[src/rtl/receiver.sv]
// UART receive path for the 8N1 serial link driven by the matching transmitter.
// The input is oversampled at the system clock. Each frame is sampled at mid-bit
// and every good byte is announced with a single-cycle rx_valid pulse.
// Optional feature macro: RX_PARITY_EN adds an even-parity bit after the data
// bits and a parity_err output. Without it the link is plain 8N1.
`timescale 1ns/1ps

module receiver #(
  parameter int CLKS_PER_BIT = 16,
  parameter int DATA_BITS    = 8
) (
  input  logic                 clk,
  input  logic                 rst,
  input  logic                 rx_in,
  output logic [DATA_BITS-1:0] data,
  output logic                 rx_valid,
  output logic                 frame_err
`ifdef RX_PARITY_EN
  ,
  output logic                 parity_err
`endif
);

  localparam int CW = $clog2(CLKS_PER_BIT);
  localparam logic [CW-1:0] HALF_LAST = CW'(CLKS_PER_BIT / 2 - 1);
  localparam logic [CW-1:0] FULL_LAST = CW'(CLKS_PER_BIT - 1);
  localparam logic [2:0]    LAST_IDX  = 3'(DATA_BITS - 1);

`ifdef RX_PARITY_EN
  typedef enum logic [2:0] {IDLE, START, DATA, PARITY, STOP, WAIT_IDLE} state_t;
`else
  typedef enum logic [2:0] {IDLE, START, DATA, STOP, WAIT_IDLE} state_t;
`endif

  state_t               state;
  logic [CW-1:0]        cnt;
  logic [2:0]           idx;
  logic [DATA_BITS-1:0] shift_reg;
  logic                 rx_meta;
  logic                 rx_s;
`ifdef RX_PARITY_EN
  logic                 par_bad;
`endif

  // Two-flop synchroniser; resets to the idle (high) line level.
  always_ff @(posedge clk) begin
    if (rst) begin
      rx_meta <= 1'b1;
      rx_s    <= 1'b1;
    end else begin
      rx_meta <= rx_in;
      rx_s    <= rx_meta;
    end
  end

  // Frame recovery FSM with registered data and single-cycle status pulses.
  always_ff @(posedge clk) begin
    if (rst) begin
      state      <= IDLE;
      cnt        <= '0;
      idx        <= '0;
      shift_reg  <= '0;
      data       <= '0;
      rx_valid   <= 1'b0;
      frame_err  <= 1'b0;
`ifdef RX_PARITY_EN
      parity_err <= 1'b0;
      par_bad    <= 1'b0;
`endif
    end else begin
      rx_valid   <= 1'b0;
      frame_err  <= 1'b0;
`ifdef RX_PARITY_EN
      parity_err <= 1'b0;
`endif
      case (state)
        IDLE: begin
          if (!rx_s) begin
            state <= START;
            cnt   <= '0;
            idx   <= '0;
          end
        end
        START: begin
          if (cnt == HALF_LAST) begin
            cnt   <= '0;
            state <= rx_s ? IDLE : DATA;
          end else begin
            cnt <= cnt + CW'(1);
          end
        end
        DATA: begin
          if (cnt == FULL_LAST) begin
            cnt            <= '0;
            shift_reg[idx] <= rx_s;
            if (idx == LAST_IDX) begin
`ifdef RX_PARITY_EN
              state <= PARITY;
`else
              state <= STOP;
`endif
            end else begin
              idx <= idx + 3'd1;
            end
          end else begin
            cnt <= cnt + CW'(1);
          end
        end
`ifdef RX_PARITY_EN
        PARITY: begin
          if (cnt == FULL_LAST) begin
            cnt     <= '0;
            par_bad <= (rx_s != (^shift_reg));
            state   <= STOP;
          end else begin
            cnt <= cnt + CW'(1);
          end
        end
`endif
        STOP: begin
          if (cnt == FULL_LAST) begin
            cnt <= '0;
            if (rx_s) begin
`ifdef RX_PARITY_EN
              if (par_bad) begin
                parity_err <= 1'b1;
              end else begin
                data     <= shift_reg;
                rx_valid <= 1'b1;
              end
`else
              data     <= shift_reg;
              rx_valid <= 1'b1;
`endif
              state <= IDLE;
            end else begin
              frame_err <= 1'b1;
              state     <= WAIT_IDLE;
            end
          end else begin
            cnt <= cnt + CW'(1);
          end
        end
        WAIT_IDLE: begin
          if (rx_s) begin
            state <= IDLE;
          end
        end
        default: begin
          state <= IDLE;
          cnt   <= '0;
        end
      endcase
    end
  end

endmodule
[config.mk]
export PLATFORM = ihp-sg13g2
export DESIGN_NAME = receiver
export DESIGN_NICKNAME = d
export VERILOG_FILES = /design/src/rtl/receiver.sv
export SDC_FILE = /design/constraint.sdc
export NUM_CORES = 1
export LEC_CHECK = 0
export BUFFER_PORTS_ARGS = -buffer_cell sg13g2_buf_2
export CORE_UTILIZATION = 45
export DETAILED_ROUTE_END_ITERATION = 12
export PLACE_DENSITY = 0.67
export SYNTH_ARGS = -nofsm -noshare
export SYNTH_HDL_FRONTEND = slang
export SYNTH_SLANG_ARGS = --single-unit
[constraint.sdc]
create_clock -name clk -period 1 [get_ports clk]
set_input_delay 0.25 -clock clk [delete_from_list [all_inputs] [get_ports clk]]
set_output_delay 0.25 -clock clk [all_outputs]
set_load 0.05 [all_outputs]
==> results of run 1 <==
==> through the flow <==
| stage | worst slack [ns] | std cells | util | hold WS [ns] | cell area [um^2] |
|---|---|---|---|---|---|
| floorplan | -0.04571 | 178 | - | 0.2665 | 2859 |
| global placement | -0.04951 | 206 | 0.5631 | 0.2703 | 3086 |
| detailed placement | -0.09279 | 206 | 0.5631 | 0.2743 | 3086 |
| finish | -0.03714 | 233 | 0.6296 | 0.1935 | 3451 |
| global route | -0.1263 | 233 | 0.6296 | 0.1725 | 3451 |
| CTS | -0.02596 | 229 | 0.6097 | 0.1878 | 3342 |
==> cell families (layout without fill, tap and decap cells) <==
kind of cell	after synthesis	count (layout)
simple gates	73	73
flops	30	30
other cells	1	30
buf+inv	12	67
mux	8	8
xor+xnor	1	1
compound gates	24	24
==> layer usage <==
metal | up-vias | share of wire | GRT usage
Metal5 | - | 0 | 0
Metal4 | 0 | 0.026 | 0.002312
Metal3 | 27 | 0.44 | 0.08964
Metal2 | 559 | 0.54 | 0.1353
Metal1 | 679 | - | -
==> area by class of cell <==
| class | count | area (um^2) | share of cell area |
|---|---|---|---|
| repair buffers | 47 | 395.5 | 0.1146 |
| flip-flops and latches | 30 | 1481 | 0.4290 |
| inverters | 4 | 21.77 | 0.006309 |
| clock buffers | 14 | 166.9 | 0.04837 |
| tie cells | 30 | 217.7 | 0.06309 |
| clock inverters | 2 | 10.89 | 0.003155 |
| multi-input cells | 106 | 1158 | 0.3354 |
==> layout by cell type, fill, tap and decap left out, types with 2 or more instances in the layout <==
cell type / synthesis / final
buf_1: 6 / 33
tiehi: 1 / 30
dfrbpq_1: 30 / 24
nand2_1: 20 / 19
buf_2: 2 / 17
a21oi_1: 15 / 14
buf_4: 0 / 10
nor2b_1: 11 / 9
mux2_1: 8 / 8
inv_1: 4 / 6
nor2_1: 9 / 6
nor3_2: 1 / 6
dfrbpq_2: 0 / 6
o21ai_1: 4 / 4
nand3b_1: 4 / 4
nand4_1: 3 / 3
nor2_2: 0 / 3
nand3_1: 3 / 3
and3_1: 3 / 3
a221oi_1: 3 / 3
and4_1: 3 / 2
nor2b_2: 0 / 2
and2_1: 2 / 2
nor4_1: 3 / 2
nand2b_1: 2 / 2
nor4_2: 1 / 2
or2_1: 2 / 2
==> worst paths after layout <==
kind              endpoint  cells after the start  slack, ns
hold / removal     rx_meta                      2       0.19
setup reg to reg    idx[1]                      6      -0.04
hold reg to reg       rx_s                      1       0.29
setup / recovery    idx[1]                      6      -0.04
==> timing repair <==
item,in CTS,in global routing
setup buffers,7,5
endpoints found under the setup margin,21,27
resized for setup,7,15
pin swaps,3,9
hold endpoints to repair,0,0
==> where the power goes <==
| group | internal [W] | switching, W | total (W) |
|---|---|---|---|
| logic | 0.0000183 | 0.0000474 | 0.0000657 |
| clock network | 0.000390 | 0.000298 | 0.000688 |
| registers | 0.00163 | 0.00000669 | 0.00163 |
==> results.yml, run 1 <==
run_status:
  status: "complete, but fails checks"
  violations: "negative setup slack"
clock_tree:
  ctsLongestPathBuffers: 2
  clk_pin_slew_worst_paths_ns: 0.04
  cts_hold_buf: 0
  htree_levels: 3
  worstSkewPairLatency_ns: 0.22
  cts_made_buffers: 9
  cts.sinks: 30
  cts-root-buf: "buf_4"
  cts_tree: "done"
layout:
  area_growth_pct: 30.63
  n_fill_cell: 295
  final_nets: 231
  drive_gt1_frac: 0.2146
  num_antenna_cells: 0
logic_synthesis:
  ys_top_cells_by_area: "dfrbpq_1 (56%), mux2_1 (5.5%), nand2_1 (5.5%), a21oi_1 (5.2%), nor2b_1 (3.8%)"
  ys.flop_type: "dfrbpq_1"
  synth_commonest_cells: "dfrbpq_1 (30), nand2_1 (20), a21oi_1 (15)"
  ys_types: 27
  synth_most_common_cell: "dfrbpq_1"
  synth_xor_area_frac: 0.005495
  syn_avg_cell_area_um2: 17.73
  seq_area_frac_synth: 0.5563
  synth.top_cell.area_share: 0.5563
  synth_comb_area_leader: "simple AND/OR/NAND/NOR gates"
  syn_inst: 149
  syn_area_um2: 2642
  ys_warn_count: 1
  synth_seq_cells: 30
  synth_mux_area_frac: 0.05495
  synth_compound_area_frac: 0.09065
  yosys.area_share.simple: 0.2582
  synth_top_cell_by_area: "dfrbpq_1"
grt:
  grt_overflow: 0
  antenna_found_initial: 0
  grt_pass1_wl_um: 7423
  grt_max_degree: 9
  grt_usage: 0.05538
  first_global_vias: 1273
worst_setup_path:
  r2r_start: "cnt[0]"
  worstPathArrival_ns: 1.15
  cpLargestDelayFamily: "simple AND/OR/NAND/NOR gates"
  worst_setup_path_end_kind: "flop"
  crit_buf_inv: 2
  cpPeakStageDelay_ns: 0.20
  cp_data_required_time_ns: 1.11
  crit_type: "reg -> reg"
  cp_cell_sequence: "nand4_1 -> buf_2 -> nor3_2 -> buf_1 -> a221oi_1 -> a21o_1"
  crit_start: "cnt[0]"
  crit_fanout: 5
  crit_path_top_delay_cell: "dfrbpq_2"
  startpoint_type: "flop"
route:
  via_count: 1265
  wl_metal2_um: 2462
  wl_per_cell_um: 19.66
  drc: 0
  drt-vias-per-instance: 5.429
  drt-pass1-iter-count: 4
  wl_metal3_um: 1998
  wl_metal4_um: 118
  drt_iter0_drc: 76
  routed_wl_um: 4580
  postRouteAntennaNets: 0
sta:
  period_needed_ns: 1.037
  slew-limit-headroom: 0.9132
  finalSetupTns_ns: -0.1521
  final-max-slew-violation-count: 0
  worst_pin_slew_ns: 0.2176
  fin_worst_skew_ns: 0.005349
  timing.fmax_ghz: 0.9642
  setup_slack_ns: -0.03714
  hold_viol_final: 0
  period_share: 1.037
  setup_viol: 8
  drv_fanout: 0
  grt_setup_unrepaired: "true"
hold_path:
  min-delay-start: "rx_in"
  hold_class: "in -> reg"
placement:
  gp_congestion: 0.4468
  dp_hpwl_um: 3414
  place.port_buffers: 12
job:
  cap_viol_max_count: 0
power:
  p_leak_nw: 141.4
  ir_drop_v: 0.006322
  report.power.total_w: 0.002386
  powerDensity_nw_per_um2: 691.4
floorplanning:
  rows: 19
  die_h_um: 111.6
  nWellTaps: 0
  fp.dieArea_um2: 12460
  ios: 13
  die_x_um: 111.6
  initial_utilization: 0.4820
  core_um2: 5481
No activity file was read; power rests on OpenSTA's default activity.
==> run 2: changes to the inputs <==
- clock period: 1 -> 0.85 ns (I/O delays scaled with it)
==> run 2 against run 1 <==
  * The run still ends with negative setup slack unresolved
  * Flip-flop and latch count did not move
  * Sequential share of layout area fell by 2.7 points
  * Combinational power rose by 44%
  * Die area did not move
  * Largest power group unchanged
==> results.yml, run 2 (synthesis results as in run 1) <==
floorplanning:
  initial_utilization: 0.4820
  rows: 19
  die_h_um: 111.6
  core_um2: 5481
  nWellTaps: 0
  die_x_um: 111.6
  fp.dieArea_um2: 12460
  ios: 13
clock_tree:
  htree_levels: 3
  cts_made_buffers: 9
  ctsLongestPathBuffers: 2
  cts.sinks: 30
  clk_pin_slew_worst_paths_ns: 0.04
  worstSkewPairLatency_ns: 0.22
  cts_hold_buf: 0
  cts-root-buf: "buf_4"
  cts_tree: "done"
layout:
  final_cell_mix: "buf_1 (34), tiehi (30), dfrbpq_1 (23), buf_2 (23), nand2_2 (16)"
  final_common_cell: "buf_1"
  area_growth_pct: 39.42
  final_util: 0.6720
  instances_no_fill: 243
  num_antenna_cells: 0
  final_nets: 242
  n_fill_cell: 268
  drive_gt1_frac: 0.3457
worst_setup_path:
  crit_start: "cnt[0]"
  crit_type: "reg -> reg"
  crit_fanout: 4
  startpoint_type: "flop"
  worstPathArrival_ns: 1.11
  worst_setup_path_end_kind: "flop"
  r2r_start: "cnt[0]"
  r2r_slack_ns: -0.16
  cp_data_required_time_ns: 0.95
placement:
  gp_congestion: 0.4506
  place.port_buffers: 12
  dp_hpwl_um: 3487
  place_inst: 219
sta:
  worst_pin_slew_ns: 0.2328
  setup_viol: 27
  grt_setup_unrepaired: "true"
  period_share: 1.183
  drv_fanout: 0
  finalSetupTns_ns: -2.636
  final-max-slew-violation-count: 0
  hold_viol_final: 0
  fin_worst_skew_ns: 0.006757
  slew-limit-headroom: 0.9072
  setup_slack_ns: -0.1553
  period_needed_ns: 1.005
  timing.fmax_ghz: 0.9947
power:
  powerDensity_nw_per_um2: 766.7
  clkPwrFrac: 0.288
  seqPwrFrac: 0.679
  combPwrFrac: 0.034
  netSwitchingPower_w: 0.0004338
  ir_drop_v: 0.006104
  switching_share: 0.1536
  cell_internal_pwr_w: 0.002390
  report.power.total_w: 0.002824
  p_leak_nw: 133.9
grt:
  grt_max_degree: 9
  grt_overflow: 0
  first_global_vias: 1332
  grt_pass1_wl_um: 7927
  grt_usage: 0.05846
  antenna_found_initial: 0
run_status:
  status: "complete, but fails checks"
  violations: "negative setup slack"
route:
  drt_iter0_drc: 69
  wl_metal4_um: 196
  drt-vias-per-instance: 5.276
  dr.max_layer_used: "Metal4"
  drc: 0
  routed_wl_um: 4868
  wl_metal3_um: 1912
  wl_per_cell_um: 20.03
  drt-pass1-iter-count: 4
  postRouteAntennaNets: 0
  via_count: 1282
  wl_metal2_um: 2759
hold_path:
  hold_class: "in -> reg"
  min-delay-start: "rx_in"
job:
  cap_viol_max_count: 0
-- run 2: worst paths after layout --
kind / end / cells past startpoint
max: shift_reg[7] / 6
min: rx_meta / 2
max reg2reg: shift_reg[7] / 6
min reg2reg: rx_s / 1
-- run 2: through the flow --
step	area, um^2	setup WS (ns)	hold slack, ns
floorplan	2927	-0.1897	0.2665
global placement	3262	-0.1619	0.2723
detailed placement	3262	-0.1729	0.2738
CTS	3643	-0.1538	0.1497
global route	3683	-0.2290	0.1415
finish	3683	-0.1553	0.1566
-- run 2: layout make-up --
type                       count  area [um^2]  share of cell area
clock inverter                 2        10.89            0.002956
sequential                    30         1482              0.4025
inverter                       4        21.77            0.005911
multi-input combinational    106         1256              0.3409
clock buffer                  13        159.7             0.04335
timing repair buffer          58        535.2              0.1453
tie                           30        217.7             0.05911
-- run 2: power groups by stage --
stage | Combinational (W) | Sequential, W | Clock, W
floorplan | 0.0000458 | 0.00194 | 0
global placement | 0.0000811 | 0.00194 | 0
detailed placement | 0.0000818 | 0.00194 | 0
CTS | 0.0000882 | 0.00192 | 0.000835
global route | 0.000107 | 0.00191 | 0.000913
finish | 0.0000949 | 0.00192 | 0.000812
-- run 2: worst max-delay path, stage by stage, from the launching register on --
cell      delay [ns]
dfrbpq_2        0.19
nand4_1         0.16
buf_2           0.13
buf_1           0.07
nor4_2          0.16
buf_1           0.12
o21ai_1         0.05
-- run 2: repair_timing --
item | 4_1_cts | 5_1_grt
setup buffers | 8 | 3
resized for setup | 33 | 5
pin swaps | 30 | 9
endpoints found under the setup margin | 28 | 28
-- run 2: metal layers --
metal	track usage	up-vias
Metal5	0	-
Metal4	0	0
Metal3	0.08411	33
Metal2	0.1592	551
Metal1	-	698
==> run 3: changes to the inputs <==
- CELL_PAD_IN_SITES_DETAIL_PLACEMENT: default -> 0
- CELL_PAD_IN_SITES_GLOBAL_PLACEMENT: default -> 2
- CORE_MARGIN: default -> 20
- CORE_UTILIZATION: 45 -> 36
- PLACE_DENSITY: 0.67 -> default
- PLACE_DENSITY_LB_ADDON: default -> 0.1
==> run 3 against run 2 <==
  * Total power is 0.55% higher
  * Via count stayed put
  * Core utilization is 12 points lower
  * The run still ends with negative setup slack unresolved
  * Cell count is 3.7% higher
  * First-iteration DRC count is 1.4% higher
  * Wire length is 4.3% higher
  * Clock skew is 0.0012 ns lower
  * Clock power is 0.7% higher
  * Sequential power hardly changed
  * Non-clock buffer count is 8 higher
==> results.yml, run 3 (synthesis results as in run 1) <==
power:
  combPwrFrac: 0.037
  switching_share: 0.1520
  p_leak_nw: 204.1
  cell_internal_pwr_w: 0.002408
  netSwitchingPower_w: 0.0004315
  seqPwrFrac: 0.675
  ir_drop_v: 0.004148
  clkPwrFrac: 0.288
  powerDensity_nw_per_um2: 753.5
clock_tree:
  cts_tree: "done"
  htree_levels: 3
  cts-root-buf: "buf_4"
  cts.sinks: 30
  cts_made_buffers: 9
  ctsLongestPathBuffers: 2
  clk_pin_slew_worst_paths_ns: 0.04
  worstSkewPairLatency_ns: 0.22
  cts_hold_buf: 0
worst_setup_path:
  worstPathArrival_ns: 1.10
  crit_fanout: 5
  worst_setup_path_end_kind: "flop"
  startpoint_type: "flop"
  cpLargestDelayFamily: "simple AND/OR/NAND/NOR gates"
  cp_data_required_time_ns: 0.93
  crit_buf_inv: 1
  crit_type: "reg -> reg"
  crit_path_top_delay_cell: "dfrbpq_2"
  cp_cell_sequence: "nand4_1 -> buf_2 -> nor3_2 -> nand3_1 -> a221oi_1"
  cpPeakStageDelay_ns: 0.19
layout:
  drive_gt1_frac: 0.3333
  final_cell_mix: "buf_1 (40), tiehi (30), buf_2 (25)"
  fin_area_um2: 3769
  seq_area_um2: 1481
  num_antenna_cells: 0
  final_nets: 250
  final_common_cell: "buf_1"
  n_fill_cell: 391
  multi_input_area_um2: 1257
  final_util: 0.5556
  area_growth_pct: 42.65
sta:
  setup_viol: 26
  slew-limit-headroom: 0.9163
  finalSetupTns_ns: -2.659
  grt_setup_unrepaired: "true"
  timing.fmax_ghz: 0.9761
  fin_worst_skew_ns: 0.005603
  period_needed_ns: 1.024
  setup_slack_ns: -0.1745
  period_share: 1.205
  hold_viol_final: 0
  drv_fanout: 0
  final-max-slew-violation-count: 0
  worst_pin_slew_ns: 0.2099
route:
  drt-pass1-iter-count: 4
  drc: 0
  routed_wl_um: 5078
  wl_per_cell_um: 20.15
  via_count: 1282
  drt-vias-per-instance: 5.087
  postRouteAntennaNets: 0
  drt_iter0_drc: 70
placement:
  gp_congestion: 0.4708
  dp_hpwl_um: 3668
  place.port_buffers: 12
  dpl_cell_area_um2: 3275
floorplanning:
  die_x_um: 125.7
  rows: 21
  fp.dieArea_um2: 15790
  die_h_um: 125.7
  nWellTaps: 0
  initial_utilization: 0.3895
  core_um2: 6782
  ios: 13
grt:
  grt_pass1_wl_um: 8071
  first_global_vias: 1360
  grtUsagemetal3: 0.08000
  grt_max_degree: 9
  grt_overflow: 0
  grt_util_metal4: 0
  grtUsagemetal2: 0.1120
  grt_usage: 0.04706
  antenna_found_initial: 0
  busiest_layer: "Metal2"
hold_path:
  hold_class: "in -> reg"
job:
  cap_viol_max_count: 0
run_status:
  status: "complete, but fails checks"
  violations: "negative setup slack"
==> run 3: changes by cell type in the layout (fill, tap and decap cells not counted), moves of 2 or more <==
cell / before / now
a21oi_2: 7 / 11
buf_2: 23 / 25
nand2_1: 4 / 12
buf_1: 34 / 40
a21oi_1: 8 / 4
nand2_2: 16 / 8
==> run 3: final cells by class <==
type | count | share of cell area
inverters | 4 | 0.005778
tie cells | 30 | 0.05778
clock buffers | 14 | 0.04429
multi-input cells | 106 | 0.3337
repair buffers | 66 | 0.1627
flip-flops and latches | 30 | 0.3929
clock inverters | 2 | 0.002889
==> run 3: metrics by stage <==
stage / instances / power [W] / hold WS (ns) / setup WS, ns
after global routing: 252 / 0.002944 / 0.1420 / -0.2400
after detailed placement: 222 / 0.002022 / 0.2811 / -0.2155
after CTS: 247 / 0.002849 / 0.1538 / -0.1732
final: 252 / 0.002840 / 0.1626 / -0.1745
after global placement: 222 / 0.002020 / 0.2799 / -0.1864
after floorplan: 178 / 0.001984 / 0.2665 / -0.1897
==> run 3: power groups by stage <==
stage | logic [W] | clock network, W | registers (W)
after floorplan | 0.0000458 | 0 | 0.00194
after global placement | 0.0000833 | 0 | 0.00194
after detailed placement | 0.0000849 | 0 | 0.00194
after CTS | 0.0000886 | 0.000845 | 0.00192
after global routing | 0.000116 | 0.000914 | 0.00191
final | 0.000104 | 0.000818 | 0.00192
==> run 3: path summary, 6_finish.rpt <==
kind | startpoint | slack, ns | depth (start not counted) | to
hold reg to reg | rx_meta | 0.28 | 1 | rx_s
hold / removal | rx_in | 0.16 | 2 | rx_meta
setup reg to reg | cnt[2] | -0.17 | 5 | idx[2]
setup / recovery | cnt[2] | -0.17 | 5 | idx[2]
==> run 3: timing repair <==
item                       in CTS  in global routing
resized for setup              19                 26
setup buffers                  10                  8
setup endpoints to repair      28                 28
pin swaps                       7                 19
gates cloned                    0                  0
==> run 3: layer usage <==
layer | share of wire | vias to the layer above | routed length [um]
Metal5 | 0 | - | 0
Metal1 | - | 717 | -
Metal2 | 0.52 | 553 | 2642
Metal3 | 0.47 | 12 | 2376
Metal4 | 0.012 | 0 | 59
